### src/rtl/stage_id.sv
// ---------------------------------------------------------------------------
// stage_id: instruction-decode stage of a 5-stage pipeline.
//
// Holds the IF/ID latch, a 4x16 register file with write-through reads, the
// load-use hazard detector and the ID/EX latch.
//
// Ports
//   clk, reset_n              pipeline clock, asynchronous active-low reset
//   instruction, PC_now,      word fetched by IF, its PC and IF's predicted
//   nextPC                    next PC
//   flush                     squash IF/ID and ID/EX (branch misprediction)
//   ex_mem_read, ex_dest      load in EX and its destination register
//   wb_we, wb_addr, wb_data   register-file write-back port
//   data_hazard               combinational stall request to IF
//   idex_*                    registered payload handed to EX
// ---------------------------------------------------------------------------
module stage_id #(
    parameter int                   WORD_SIZE = 16,
    parameter logic [WORD_SIZE-1:0] NOP_INSTR = 16'hF01C
) (
    input  logic                 clk,
    input  logic                 reset_n,
    input  logic [WORD_SIZE-1:0] instruction,
    input  logic [WORD_SIZE-1:0] PC_now,
    input  logic [WORD_SIZE-1:0] nextPC,
    input  logic                 flush,
    input  logic                 ex_mem_read,
    input  logic [1:0]           ex_dest,
    input  logic                 wb_we,
    input  logic [1:0]           wb_addr,
    input  logic [WORD_SIZE-1:0] wb_data,
    output logic                 data_hazard,
    output logic                 idex_valid,
    output logic [WORD_SIZE-1:0] idex_instr,
    output logic [WORD_SIZE-1:0] idex_pc,
    output logic [WORD_SIZE-1:0] idex_npc,
    output logic [WORD_SIZE-1:0] idex_rs_data,
    output logic [WORD_SIZE-1:0] idex_rt_data,
    output logic [WORD_SIZE-1:0] idex_imm,
    output logic [1:0]           idex_dest,
    output logic                 idex_we
);

    localparam logic [3:0] OP_BNE = 4'd0;
    localparam logic [3:0] OP_BEQ = 4'd1;
    localparam logic [3:0] OP_ADI = 4'd4;
    localparam logic [3:0] OP_ORI = 4'd5;
    localparam logic [3:0] OP_LHI = 4'd6;
    localparam logic [3:0] OP_LWD = 4'd7;
    localparam logic [3:0] OP_SWD = 4'd8;
    localparam logic [3:0] OP_JMP = 4'd9;
    localparam logic [3:0] OP_JAL = 4'd10;
    localparam logic [3:0] OP_RTY = 4'd15;

    localparam logic [5:0] FN_JPR = 6'd25;
    localparam logic [5:0] FN_WWD = 6'd28;
    localparam logic [5:0] FN_HLT = 6'd29;

    function automatic logic uses_rs(input logic [3:0] op);
        return !(op == OP_LHI || op == OP_JMP || op == OP_JAL);
    endfunction

    function automatic logic uses_rt(input logic [3:0] op);
        return (op == OP_RTY || op == OP_SWD || op == OP_BNE || op == OP_BEQ);
    endfunction

    // Returns {we, dest}; dest is forced to 0 for non-writing instructions.
    function automatic logic [2:0] dest_of(input logic [WORD_SIZE-1:0] ins);
        logic [3:0] op;
        op = ins[15:12];
        if (op == OP_RTY) begin
            if (ins[5:0] == FN_JPR || ins[5:0] == FN_WWD || ins[5:0] == FN_HLT)
                return 3'b000;
            return {1'b1, ins[7:6]};
        end
        if (op == OP_LWD || op == OP_ADI || op == OP_ORI || op == OP_LHI)
            return {1'b1, ins[9:8]};
        if (op == OP_JAL)
            return 3'b110;
        return 3'b000;
    endfunction

    function automatic logic signed [WORD_SIZE-1:0] sext_imm(input logic [7:0] imm8);
        return $signed({{(WORD_SIZE-8){imm8[7]}}, imm8});
    endfunction

    logic [WORD_SIZE-1:0] rf [4];

    logic                 if_id_valid_p0;
    logic [WORD_SIZE-1:0] instr_p0;
    logic [WORD_SIZE-1:0] pc_p0;
    logic [WORD_SIZE-1:0] npc_p0;

    logic [3:0]           opcode;
    logic [1:0]           rs;
    logic [1:0]           rt;
    logic [WORD_SIZE-1:0] rs_data;
    logic [WORD_SIZE-1:0] rt_data;
    logic [2:0]           dest_we;
    logic signed [WORD_SIZE-1:0] imm_sx;

    assign opcode  = instr_p0[15:12];
    assign rs      = instr_p0[11:10];
    assign rt      = instr_p0[9:8];
    assign dest_we = dest_of(instr_p0);
    assign imm_sx  = sext_imm(instr_p0[7:0]);

    // Write-through: a value being written back this cycle is visible to the
    // instruction decoding in the same cycle.
    assign rs_data = (wb_we && wb_addr == rs) ? wb_data : rf[rs];
    assign rt_data = (wb_we && wb_addr == rt) ? wb_data : rf[rt];

    // Flush outranks the stall: a squashed instruction must not hold IF.
    assign data_hazard = reset_n && !flush && if_id_valid_p0 && ex_mem_read &&
                         ((uses_rs(opcode) && rs == ex_dest) ||
                          (uses_rt(opcode) && rt == ex_dest));

    // Register file; written even while flushing since write-back belongs to
    // an older, committed instruction.
    always_ff @(posedge clk or negedge reset_n) begin
        if (!reset_n) begin
            for (int i = 0; i < 4; i++) rf[i] <= '0;
        end else if (wb_we) begin
            rf[wb_addr] <= wb_data;
        end
    end

    // ---- IF/ID boundary ----
    always_ff @(posedge clk or negedge reset_n) begin
        if (!reset_n) begin
            if_id_valid_p0 <= 1'b0;
            instr_p0       <= NOP_INSTR;
            pc_p0          <= '0;
            npc_p0         <= '0;
        end else if (flush) begin
            if_id_valid_p0 <= 1'b0;
            instr_p0       <= NOP_INSTR;
            pc_p0          <= '0;
            npc_p0         <= '0;
        end else if (!data_hazard) begin
            if_id_valid_p0 <= 1'b1;
            instr_p0       <= instruction;
            pc_p0          <= PC_now;
            npc_p0         <= nextPC;
        end
    end

    // ---- ID/EX boundary ----
    always_ff @(posedge clk or negedge reset_n) begin
        if (!reset_n) begin
            idex_valid   <= 1'b0;
            idex_instr   <= NOP_INSTR;
            idex_pc      <= '0;
            idex_npc     <= '0;
            idex_rs_data <= '0;
            idex_rt_data <= '0;
            idex_imm     <= '0;
            idex_dest    <= '0;
            idex_we      <= 1'b0;
        end else if (flush || data_hazard || !if_id_valid_p0) begin
            idex_valid   <= 1'b0;
            idex_instr   <= NOP_INSTR;
            idex_pc      <= '0;
            idex_npc     <= '0;
            idex_rs_data <= '0;
            idex_rt_data <= '0;
            idex_imm     <= '0;
            idex_dest    <= '0;
            idex_we      <= 1'b0;
        end else begin
            idex_valid   <= 1'b1;
            idex_instr   <= instr_p0;
            idex_pc      <= pc_p0;
            idex_npc     <= npc_p0;
            idex_rs_data <= rs_data;
            idex_rt_data <= rt_data;
            idex_imm     <= $unsigned(imm_sx);
            idex_dest    <= dest_we[1:0];
            idex_we      <= dest_we[2];
        end
    end

endmodule

### config.mk
export PLATFORM = ihp-sg13g2
export DESIGN_NAME = stage_id
export DESIGN_NICKNAME = d
export VERILOG_FILES = /design/src/rtl/stage_id.sv
export SDC_FILE = /design/constraint.sdc
export NUM_CORES = 1
export LEC_CHECK = 0
export BUFFER_PORTS_ARGS = -buffer_cell sg13g2_buf_1
export CORE_MARGIN = 18
export CORE_UTILIZATION = 50
export CTS_CLUSTER_DIAMETER = 100
export DETAILED_ROUTE_END_ITERATION = 6
export GPL_ROUTABILITY_DRIVEN = 0
export PLACE_DENSITY = 0.75
export SETUP_SLACK_MARGIN = 0.02
export SLEW_MARGIN = 15
export SYNTH_ARGS = -nofsm -noshare
export SYNTH_HDL_FRONTEND = slang
export SYNTH_SLANG_ARGS = --single-unit
### constraint.sdc
create_clock -name clk -period 2.5 [get_ports clk]
set_input_delay 0.125 -clock clk [delete_from_list [all_inputs] [get_ports clk]]
set_output_delay 0.125 -clock clk [all_outputs]
set_load 0.03 [all_outputs]
==> results of run 1 <==
## how the worst min path moves through the flow
stage                                      from                       to  slack, ps  cells past startpoint
final                            instruction[9]  instr_p0[9]$_DFFE_PN0P_         20                      3
after detailed placement  pc_p0[15]$_DFFE_PN0P_    idex_pc[15]$_DFF_PN0_        260                      1
after floorplan                         reset_n   idex_dest[0]$_DFF_PN0_        220                      0
after global routing                 wb_data[0]        rf[0]$_DFFE_PN0P_          1                      2
after global placement     pc_p0[7]$_DFFE_PN0P_     idex_pc[7]$_DFF_PN0_        260                      1
after CTS                             nextPC[5]    npc_p0[5]$_DFFE_PN0P_          2                      3
## placed cells by master (no fill, tap or decap), types with 2 or more instances in the layout
| cell type | Yosys | routed |
|---|---|---|
| dlygate4sd3_1 | 0 | 28 |
| mux4_1 | 32 | 32 |
| nor2b_2 | 2 | 2 |
| buf_16 | 5 | 16 |
| buf_1 | 28 | 257 |
| xor2_1 | 3 | 3 |
| xnor2_1 | 6 | 6 |
| mux2_1 | 144 | 144 |
| dfrbpq_1 | 200 | 200 |
| and2_1 | 80 | 80 |
| nand3b_1 | 3 | 3 |
| inv_1 | 11 | 19 |
| nor2_1 | 15 | 15 |
| nand4_1 | 2 | 2 |
| nor2b_1 | 41 | 41 |
| nor3_1 | 3 | 3 |
| nand3_1 | 5 | 5 |
| buf_8 | 5 | 33 |
## flip-flops by register name, indices dropped and copies added, names as in the netlist, 11 cells and up
signal        cells
npc_p0           16
pc_p0            16
idex_pc          16
rf               64
idex_rt_data     16
idex_npc         16
instr_p0         16
idex_instr       11
idex_rs_data     16
## layer usage
layer | track usage | share of wire | up-vias
Metal5 | 0 | 0 | -
Metal4 | 0 | 0.015 | 0
Metal3 | 0.1410 | 0.47 | 64
Metal2 | 0.2190 | 0.52 | 2609
Metal1 | - | - | 2874
## stage by stage
| step | hold WS [ps] | worst slack [ps] | instances | power, mW | area, sq um |
|---|---|---|---|---|---|
| after global routing | 1.439 | 341.4 | 904 | 8.713 | 19230 |
| after floorplan | 222.0 | 1271 | 620 | 5.363 | 16150 |
| final | 15.53 | 528.2 | 904 | 8.464 | 19230 |
| after global placement | 259.1 | 794.5 | 819 | 5.568 | 17220 |
| after detailed placement | 261.2 | 696.4 | 819 | 5.600 | 17220 |
| after CTS | 2.102 | 480.2 | 902 | 8.494 | 19190 |
## kinds of logic (layout without fill, tap and decap cells)
| kind of cell | count (synthesis) | after routing |
|---|---|---|
| AO/OA/AOI/OAI | 5 | 5 |
| XOR/XNOR | 9 | 9 |
| buffers and inverters | 71 | 355 |
| flip-flops | 200 | 200 |
| AND/OR/NAND/NOR | 159 | 159 |
| multiplexers | 176 | 176 |
## power by group
group / switching (mW) / internal [mW]
Sequential: 0.129 / 4.69
Combinational: 0.350 / 0.427
Clock: 0.958 / 1.91
Total: 1.44 / 7.03
## cell type report
| type | count | share of cell area |
|---|---|---|
| multi-input cells | 349 | 0.2850 |
| repair buffers | 286 | 0.1213 |
| inverters | 12 | 0.003680 |
| flip-flops and latches | 200 | 0.5096 |
| clock inverters | 8 | 0.002265 |
| clock buffers | 49 | 0.07823 |
## worst min-delay path, stage by stage
cell and delay, ps:
buf_1 50, nor2b_1 70, mux2_1 100
==> metrics.txt, run 1 <==
run status=finished, violations left; failing checks=max-fanout violations; CP peak stage delay=250 ps; Layout area overhead=19.08%; cts repair resizes=0; CP max-delay cell=dfrbpq_1; worst reg2reg path depth=9; row count=47; Core Area=31810 sq um; vias=5547; Leak Pwr=933.5 nW; Cell Pwr Density=440.2 nW/um^2; Clk Latency, worst-skew pair=380 ps; max-capacitance violation count=0; pin count of the biggest net entering global routing=17; Top Family by Delay on Critical Path=buffers and inverters; Critical Path, Cell by Cell=nor4_2, a21o_2, nand4_1, nand2_2, buf_1, buf_1, buf_1; Die Ht=215.7 um; reg2reg setup slack=690 ps; CTS tree=done; 1st-iter DRT viols=310; Worst Path Buf+Inv=3; clock sink total=200; die area=46530 sq um; IO Count=174; H-tree depth=5; maximum VDD drop=0.004743 V; Layout Utilization=0.6045; length of routed wiring on Metal2=15970 um; period utilisation layout=0.7887; GR Overflow Total=0; fin nets=971; Total Routing Usage GR=0.08800; Synth Flop Type=dfrbpq_1; Hold Path Class=in -> reg; area occupied by multi-input gates=5479 sq um; Unique masters post-synth=33; Worst Skew=10.21 ps; Initial Utilization=0.5076; compound-cell area share of the yosys netlist=0.003594; RR Endpoint=idex_rs_data[7]$_DFF_PN0_; vias per cell=6.136; Critical Path Stages=7; CP Capture Point=data_hazard; CTS clk-pin slew, worst paths=30 ps; count leader, synth=dfrbpq_1; WL final=30740 um; IO buf count=173; drt drc=0; vias in the first global route=6117; Tmin final=1972 ps; register bit total from synthesis=200; Storage cell area=9798 sq um; yosys synthesis warning count=1; Metal4 Wirelength=465 um; share of layout cells above drive strength 1=0.06527; CP startpoint kind=flip-flop; Setup Viol. Count Final=0; Final Max Tran Viols=0; Yosys top cell area share=0.6068; first-pass GRT wire length=46530 um; Tap Cells=0; DP HPWL=22800 um; Commonest cells post-synth=dfrbpq_1, mux2_1, and2_1; CP most frequent cell=buf_1; Critical Path Fanout Max=8; net count after synthesis=693; WL per Instance=34.00 um; Worst Tran Pin Value=418.8 ps; TritonCTS Buffers=49; post-synthesis simple-gate area fraction=0.09035; Synth area leader=dfrbpq_1; clk root buf=buf_8; initial antenna violation count=0; n_diodes=0; antenna viol nets, final=0; WP data required=2380 ps; RSZ-0062 raised after global routing=false; Cells after Synth=620; setup TNS=0 ps; synth top area cells=dfrbpq_1, mux2_1, mux4_1; max-fanout violation count=1; Seq/Total Area, Yosys=0.6068; Die Width=215.7 um; WS Path Type=reg -> out; DRT Pass-1 Iters=4; mux contribution to synthesized area=0.2373; clk buf depth=3; hold-fix buffers at CTS=26; Max Fclk=507.1 MHz; Final Hold Vio Count=0; largest family of logic cells by synthesized area=multiplexers; syn avg cell area=26.04 sq um; Max-Slew Margin vs Limit=0.8330; Metal3 wire length=14300 um; Layout fillers=1513; CP arrival=1850 ps; post-synthesis cell area=16150 sq um; FF-to-FF Start=instr_p0[12]$_DFFE_PN1P_; CP startpoint=instr_p0[12]$_DFFE_PN1P_; setup bufs post-CTS=0; XOR/XNOR Fraction of Synth Area=0.008091; Crit. End Element=output port
Note: power is estimated with default switching activity, not from simulation.
==> run 2, diff against run 1 <==
Settings changed: ABC_AREA from default to 1.
Clock period 2.5 ns to 2 ns, I/O delays scaled along.
==> run 2 against run 1 <==
  * The run still ends with max-fanout violations unresolved
  * Critical path depth is 1 higher
  * Count of clock-buffer cells in the layout stayed put
  * Global-route usage is 0.44 points higher
  * Core utilization is 2.4 points higher
  * Worst setup slack worse by 110 ps
  * Flip-flop and latch count stayed put
  * Final cell count is 43% higher
  * Power is 23% higher
  * Register-to-register slack worse by 100 ps
  * Clock skew is 1.7 ps lower
  * Critical path type unchanged
  * Largest power group unchanged
==> metrics.txt, run 2 <==
clk buf depth=3; CP most frequent cell=nand2_2; most common library cell in the layout ignoring fill and taps=buf_1; row count=47; syn avg cell area=17.23 sq um; synth top area cells=dfrbpq_1, o21ai_1, nand2_1; cts repair resizes=0; CP max-delay cell=dfrbpq_1; Max Fclk=630.5 MHz; run status=finished, violations left; count leader, synth=o21ai_1; n_diodes=0; max reg flops=64; Final Max Tran Viols=0; Crit. End Element=output port; Yosys top cell area share=0.5973; max-fanout violation count=1; Unique masters post-synth=22; FF-to-FF Start=instr_p0[10]$_DFFE_PN0P_; Layout area overhead=22.92%; Core Area=32060 sq um; clock sink total=200; Max-Slew Margin vs Limit=0.8991; CTS clk-pin slew, worst paths=30 ps; clk root buf=buf_8; WS Path Type=reg -> out; Commonest cells post-synth=o21ai_1, dfrbpq_1, nand2_1; post-synthesis cell area=16400 sq um; dpl ws=563.6 ps; WP data required=1900 ps; H-tree depth=5; die area=47140 sq um; Hold Path Class=in -> reg; Metal4 Wirelength=863 um; register bit total from synthesis=200; failing checks=max-fanout violations; Non-Filler Instances=1295; WL final=33220 um; share of layout cells above drive strength 1=0.08803; Initial Utilization=0.5115; Final WS setup=414.0 ps; WL per Instance=25.65 um; pin count of the biggest net entering global routing=17; CP startpoint kind=flip-flop; DP HPWL=24770 um; Tap Cells=0; setup TNS=0 ps; drt drc=0; TritonCTS Buffers=49; hold depth=4; Reg with most FFs=rf; Die Ht=217.1 um; GR Overflow Total=0; Synth Flop Type=dfrbpq_1; Worst Hold Launch=flush; fin nets=1362; period utilisation layout=0.7930; net count after synthesis=1025; Critical Path, Cell by Cell=xor2_1, nor2_1, nand2_2, nand2_2, nand2_2, inv_4, buf_1, buf_1; Metal3 wire length=14850 um; CP startpoint=instr_p0[10]$_DFFE_PN0P_; yosys synthesis warning count=1; IO buf count=173; Final Hold Vio Count=0; Layout Utilization=0.6288; antenna viol nets, final=0; Worst Tran Pin Value=253.0 ps; initial antenna violation count=0; Seq/Total Area, Yosys=0.5973; Synth area leader=dfrbpq_1; highest-count cells in the layout ignoring fill and taps=buf_1, o21ai_1, dfrbpq_1; Tmin final=1586 ps; vias=7484; Cell Pwr Density=514.5 nW/um^2; maximum VDD drop=0.009388 V; first-pass GRT wire length=51080 um; 1st-iter DRT viols=338; length of routed wiring on Metal2=17510 um; Total Routing Usage GR=0.09243; CP peak stage delay=290 ps; Cells after Synth=952; CP arrival=1490 ps; RSZ-0062 raised after global routing=false; Die Width=217.1 um; placed cell count=1174; Leak Pwr=887.6 nW; vias in the first global route=7514; Worst Skew=8.464 ps; max-capacitance violation count=0; Layout fillers=1591; worst reg2reg path depth=9; Setup Viol. Count Final=0; DRT Pass-1 Iters=4; CTS tree=done; Critical Path Fanout Max=7; vias per cell=5.779; IO Count=174; Clk Latency, worst-skew pair=380 ps
==> run 2: cell types whose count changed in the layout (fill, tap and decap cells not counted), sizes merged, moves of 7 or more <==
cell,previous run,this run
a21oi,1,72
and2,81,0
buf,307,344
dlygate4sd3,28,64
inv,20,105
mux2,144,0
mux4,32,0
nand2,2,190
nor2,16,55
nor2b,43,36
o21ai,1,209
==> run 2: repair_timing <==
item | 4_1_cts | 5_1_grt
hold endpoints to repair | 106 | 0
hold buffers | 64 | 0
setup endpoints to repair | 0 | 0
setup buffers | 0 | 0
==> run 2: logic make-up (layout without fill, tap and decap cells) <==
kind of cell / after synthesis / in the layout / share of synthesized area
simple gates: 294 / 294 / 0.1473
flops: 200 / 200 / 0.5973
buf+inv: 170 / 513 / 0.09369
compound gates: 281 / 281 / 0.1554
xor+xnor: 7 / 7 / 0.006195
==> run 2: critical path: cells and delay by family, from the launching register on <==
| kind | cells | cell delay, ps |
|---|---|---|
| buffers and inverters | 3 | 420 |
| AND/OR/NAND/NOR | 4 | 290 |
| flip-flops | 1 | 290 |
| XOR/XNOR | 1 | 110 |
==> run 2: final timing paths <==
kind | endpoint | slack (ps)
min | instr_p0[15]$_DFFE_PN1P_ | 30
min in group asynchronous | rf[29]$_DFFE_PN0P_ | 90
max in group asynchronous | idex_pc[12]$_DFF_PN0_ | 990
max reg2reg | idex_rs_data[13]$_DFF_PN0_ | 590
max | data_hazard | 410
min reg2reg | idex_pc[5]$_DFF_PN0_ | 270
==> run 2: final cells by class <==
class,count,area (sq um),area share
flip-flops and latches,200,9798,0.4860
clock inverters,8,43.55,0.002160
repair buffers,359,3202,0.1588
multi-input cells,582,5068,0.2514
clock buffers,49,1504,0.07460
inverters,97,546.1,0.02709
==> run 2: report_power, final <==
group / total (mW) / internal, mW / switching (mW)
sequential: 5.94 / 5.81 / 0.135
combinational: 0.859 / 0.332 / 0.526
clock: 3.57 / 2.39 / 1.18
==> run 2: layer usage <==
metal,vias to the layer above,track usage,part of all wire
Metal2,3429,0.2315,0.53
Metal4,0,0,0.026
Metal5,-,0,0
Metal1,3892,-,-
Metal3,163,0.1474,0.45
==> run 2: stage by stage <==
step | power [mW] | area [sq um] | hold WS [ps]
floorplan | 6.494 | 16400 | 181.2
global placement | 6.732 | 17570 | 244.3
detailed placement | 6.756 | 17570 | 256.2
CTS | 10.39 | 20160 | 7.135
global route | 10.69 | 20160 | 5.851
finish | 10.37 | 20160 | 33.86
==> run 3, diff against run 2 <==
Settings changed: PLACE_DENSITY 0.75 to 0.78.
Clock period 2 ns to 1.39 ns, I/O delays scaled along.
==> run 3 against run 2 <==
  * The flow still finishes with violations (max-fanout violations)
  * Register-to-register slack got worse by 500 ps
  * Count of clock-buffer cells in the layout unchanged
  * Non-clock buffer count increased by 25
  * Design area increased by 1.9%
  * Sequential share of layout area decreased by 0.87 points
  * Sequential power increased by 44%
  * Critical path depth increased by 4
  * Final cell count increased by 1.9%
  * Via count increased by 3.4%
  * First-iteration DRC count increased by 30%
==> metrics.txt, run 3 (synthesis results as in run 2) <==
Layout area overhead=25.27%; row count=47; Storage cell area=9807 sq um; Layout Utilization=0.6408; run status=finished, violations left; DRT Pass-1 Iters=5; Post-DP Area=17720 sq um; period utilisation layout=0.9336; sw frac=0.1820; Leak Pwr=876.6 nW; clk buf depth=3; post-layout instance area=20550 sq um; Clk Latency, worst-skew pair=380 ps; dpl ws=121.9 ps; Flop pwr share=0.568; DP HPWL=25140 um; Final WS setup=92.25 ps; Setup Viol. Count Final=0; Core Area=32060 sq um; first-pass GRT wire length=53730 um; max-fanout violation count=1; H-tree depth=5; Critical Path Fanout Max=8; Initial Utilization=0.5115; Final Hold Vio Count=0; Hold Path Class=in -> reg; WL final=35240 um; drt drc=0; area occupied by multi-input gates=5079 sq um; Layout fillers=1543; Die Ht=217.1 um; IO Count=174; vias in the first global route=7642; initial antenna violation count=0; Total Routing Usage GR=0.09772; 1st-iter DRT viols=441; CP startpoint=instr_p0[13]$_DFFE_PN1P_; clk root buf=buf_8; CTS tree=done; failing checks=max-fanout violations; share of layout cells above drive strength 1=0.1144; Psw=2.738 mW; TritonCTS Buffers=49; Cell Pwr Density=732.2 nW/um^2; maximum VDD drop=0.01499 V; fin nets=1387; most common library cell in the layout ignoring fill and taps=buf_1; Clk pwr share=0.345; WL per Instance=26.70 um; vias=7739; Worst Skew=15.18 ps; Tmin final=1298 ps; Die Width=217.1 um; Max-Slew Margin vs Limit=0.8749; Reg with most FFs=rf; clock sink total=200; Crit. End Element=flip-flop; setup TNS=0 ps; CP arrival=1540 ps; pin count of the biggest net entering global routing=17; vias per cell=5.863; GR Overflow Total=0; highest-count cells in the layout ignoring fill and taps=buf_1, o21ai_1, dfrbpq_1; CTS clk-pin slew, worst paths=30 ps; antenna viol nets, final=0; CP startpoint kind=flip-flop; internal power=12.30 mW; Final Max Tran Viols=0; Worst Tran Pin Value=313.8 ps; Tap Cells=0; max-capacitance violation count=0; WP data required=1630 ps; Worst Hold Launch=ex_mem_read; IO buf count=173; n_diodes=0; WS Path Type=reg -> reg; Max Fclk=770.6 MHz; die area=47140 sq um; combinational share of power=0.086; max reg flops=64; FF-to-FF Start=instr_p0[13]$_DFFE_PN1P_
run 3: changes by cell type in the layout (fill, tap and decap cells not counted), sizes merged:
cell | before | now
buf | 344 | 368
dlygate4sd3 | 64 | 65
run 3: layout make-up:
cell class | instances | share of cell area
timing repair buffer | 384 | 0.1736
sequential | 200 | 0.4773
clock inverter | 8 | 0.002119
inverter | 97 | 0.02658
multi-input combinational | 582 | 0.2472
clock buffer | 49 | 0.07321
run 3: critical path, stage by stage, from the launching register on:
cell	delay, ps
dfrbpq_2	210
inv_2	40
nand2_1	80
nand2_1	70
nand2_2	50
nand2_2	40
nand2_2	50
nand2_2	50
buf_4	120
buf_1	160
buf_4	160
nand3_1	80
o21ai_1	50
run 3: power by group through the flow:
stage                     sequential, mW  clock [mW]  combinational [mW]
after floorplan                     8.65           0               0.694
after global placement              8.60           0                1.10
after detailed placement            8.61           0                1.14
after CTS                           8.55        5.18                1.26
after global routing                8.58        5.45                1.43
final                               8.55        5.20                1.30
run 3: path summary, 6_finish.rpt:
check / slack [ps] / depth (start not counted) / to
setup / recovery: 90 / 12 / instr_p0[10]$_DFFE_PN0P_
hold / removal: 130 / 7 / instr_p0[12]$_DFFE_PN1P_
setup reg to reg: 90 / 12 / instr_p0[10]$_DFFE_PN0P_
hold reg to reg: 270 / 1 / idex_pc[9]$_DFF_PN0_
max in group asynchronous: 610 / 5 / idex_npc[4]$_DFF_PN0_
min in group asynchronous: 160 / 2 / instr_p0[4]$_DFFE_PN1P_
run 3: metrics by stage:
step           total power, mW  instances  hold slack (ps)
2_1_floorplan            9.344        952            150.7
3_3_place_gp             9.703       1185            220.1
3_5_place_dp             9.744       1185            223.0
4_1_cts                  14.99       1308            56.66
5_1_grt                  15.47       1320            121.1
6_report                 15.04       1320            132.6
run 3: repair_timing:
item                                    4_1_cts  5_1_grt
pin swaps                                     1        5
setup buffers                                 1       12
endpoints found under the hold margin       137        0
hold buffers                                 65        0
resized for setup                            13       16
endpoints found under the setup margin        1      112
run 3: routing by layer:
metal	vias to the layer above	global-route usage	wire, um
Metal5	-	0	18
Metal1	3949	-	-
Metal4	7	0.004362	1997
Metal2	3509	0.2522	18350
Metal3	274	0.1467	14880
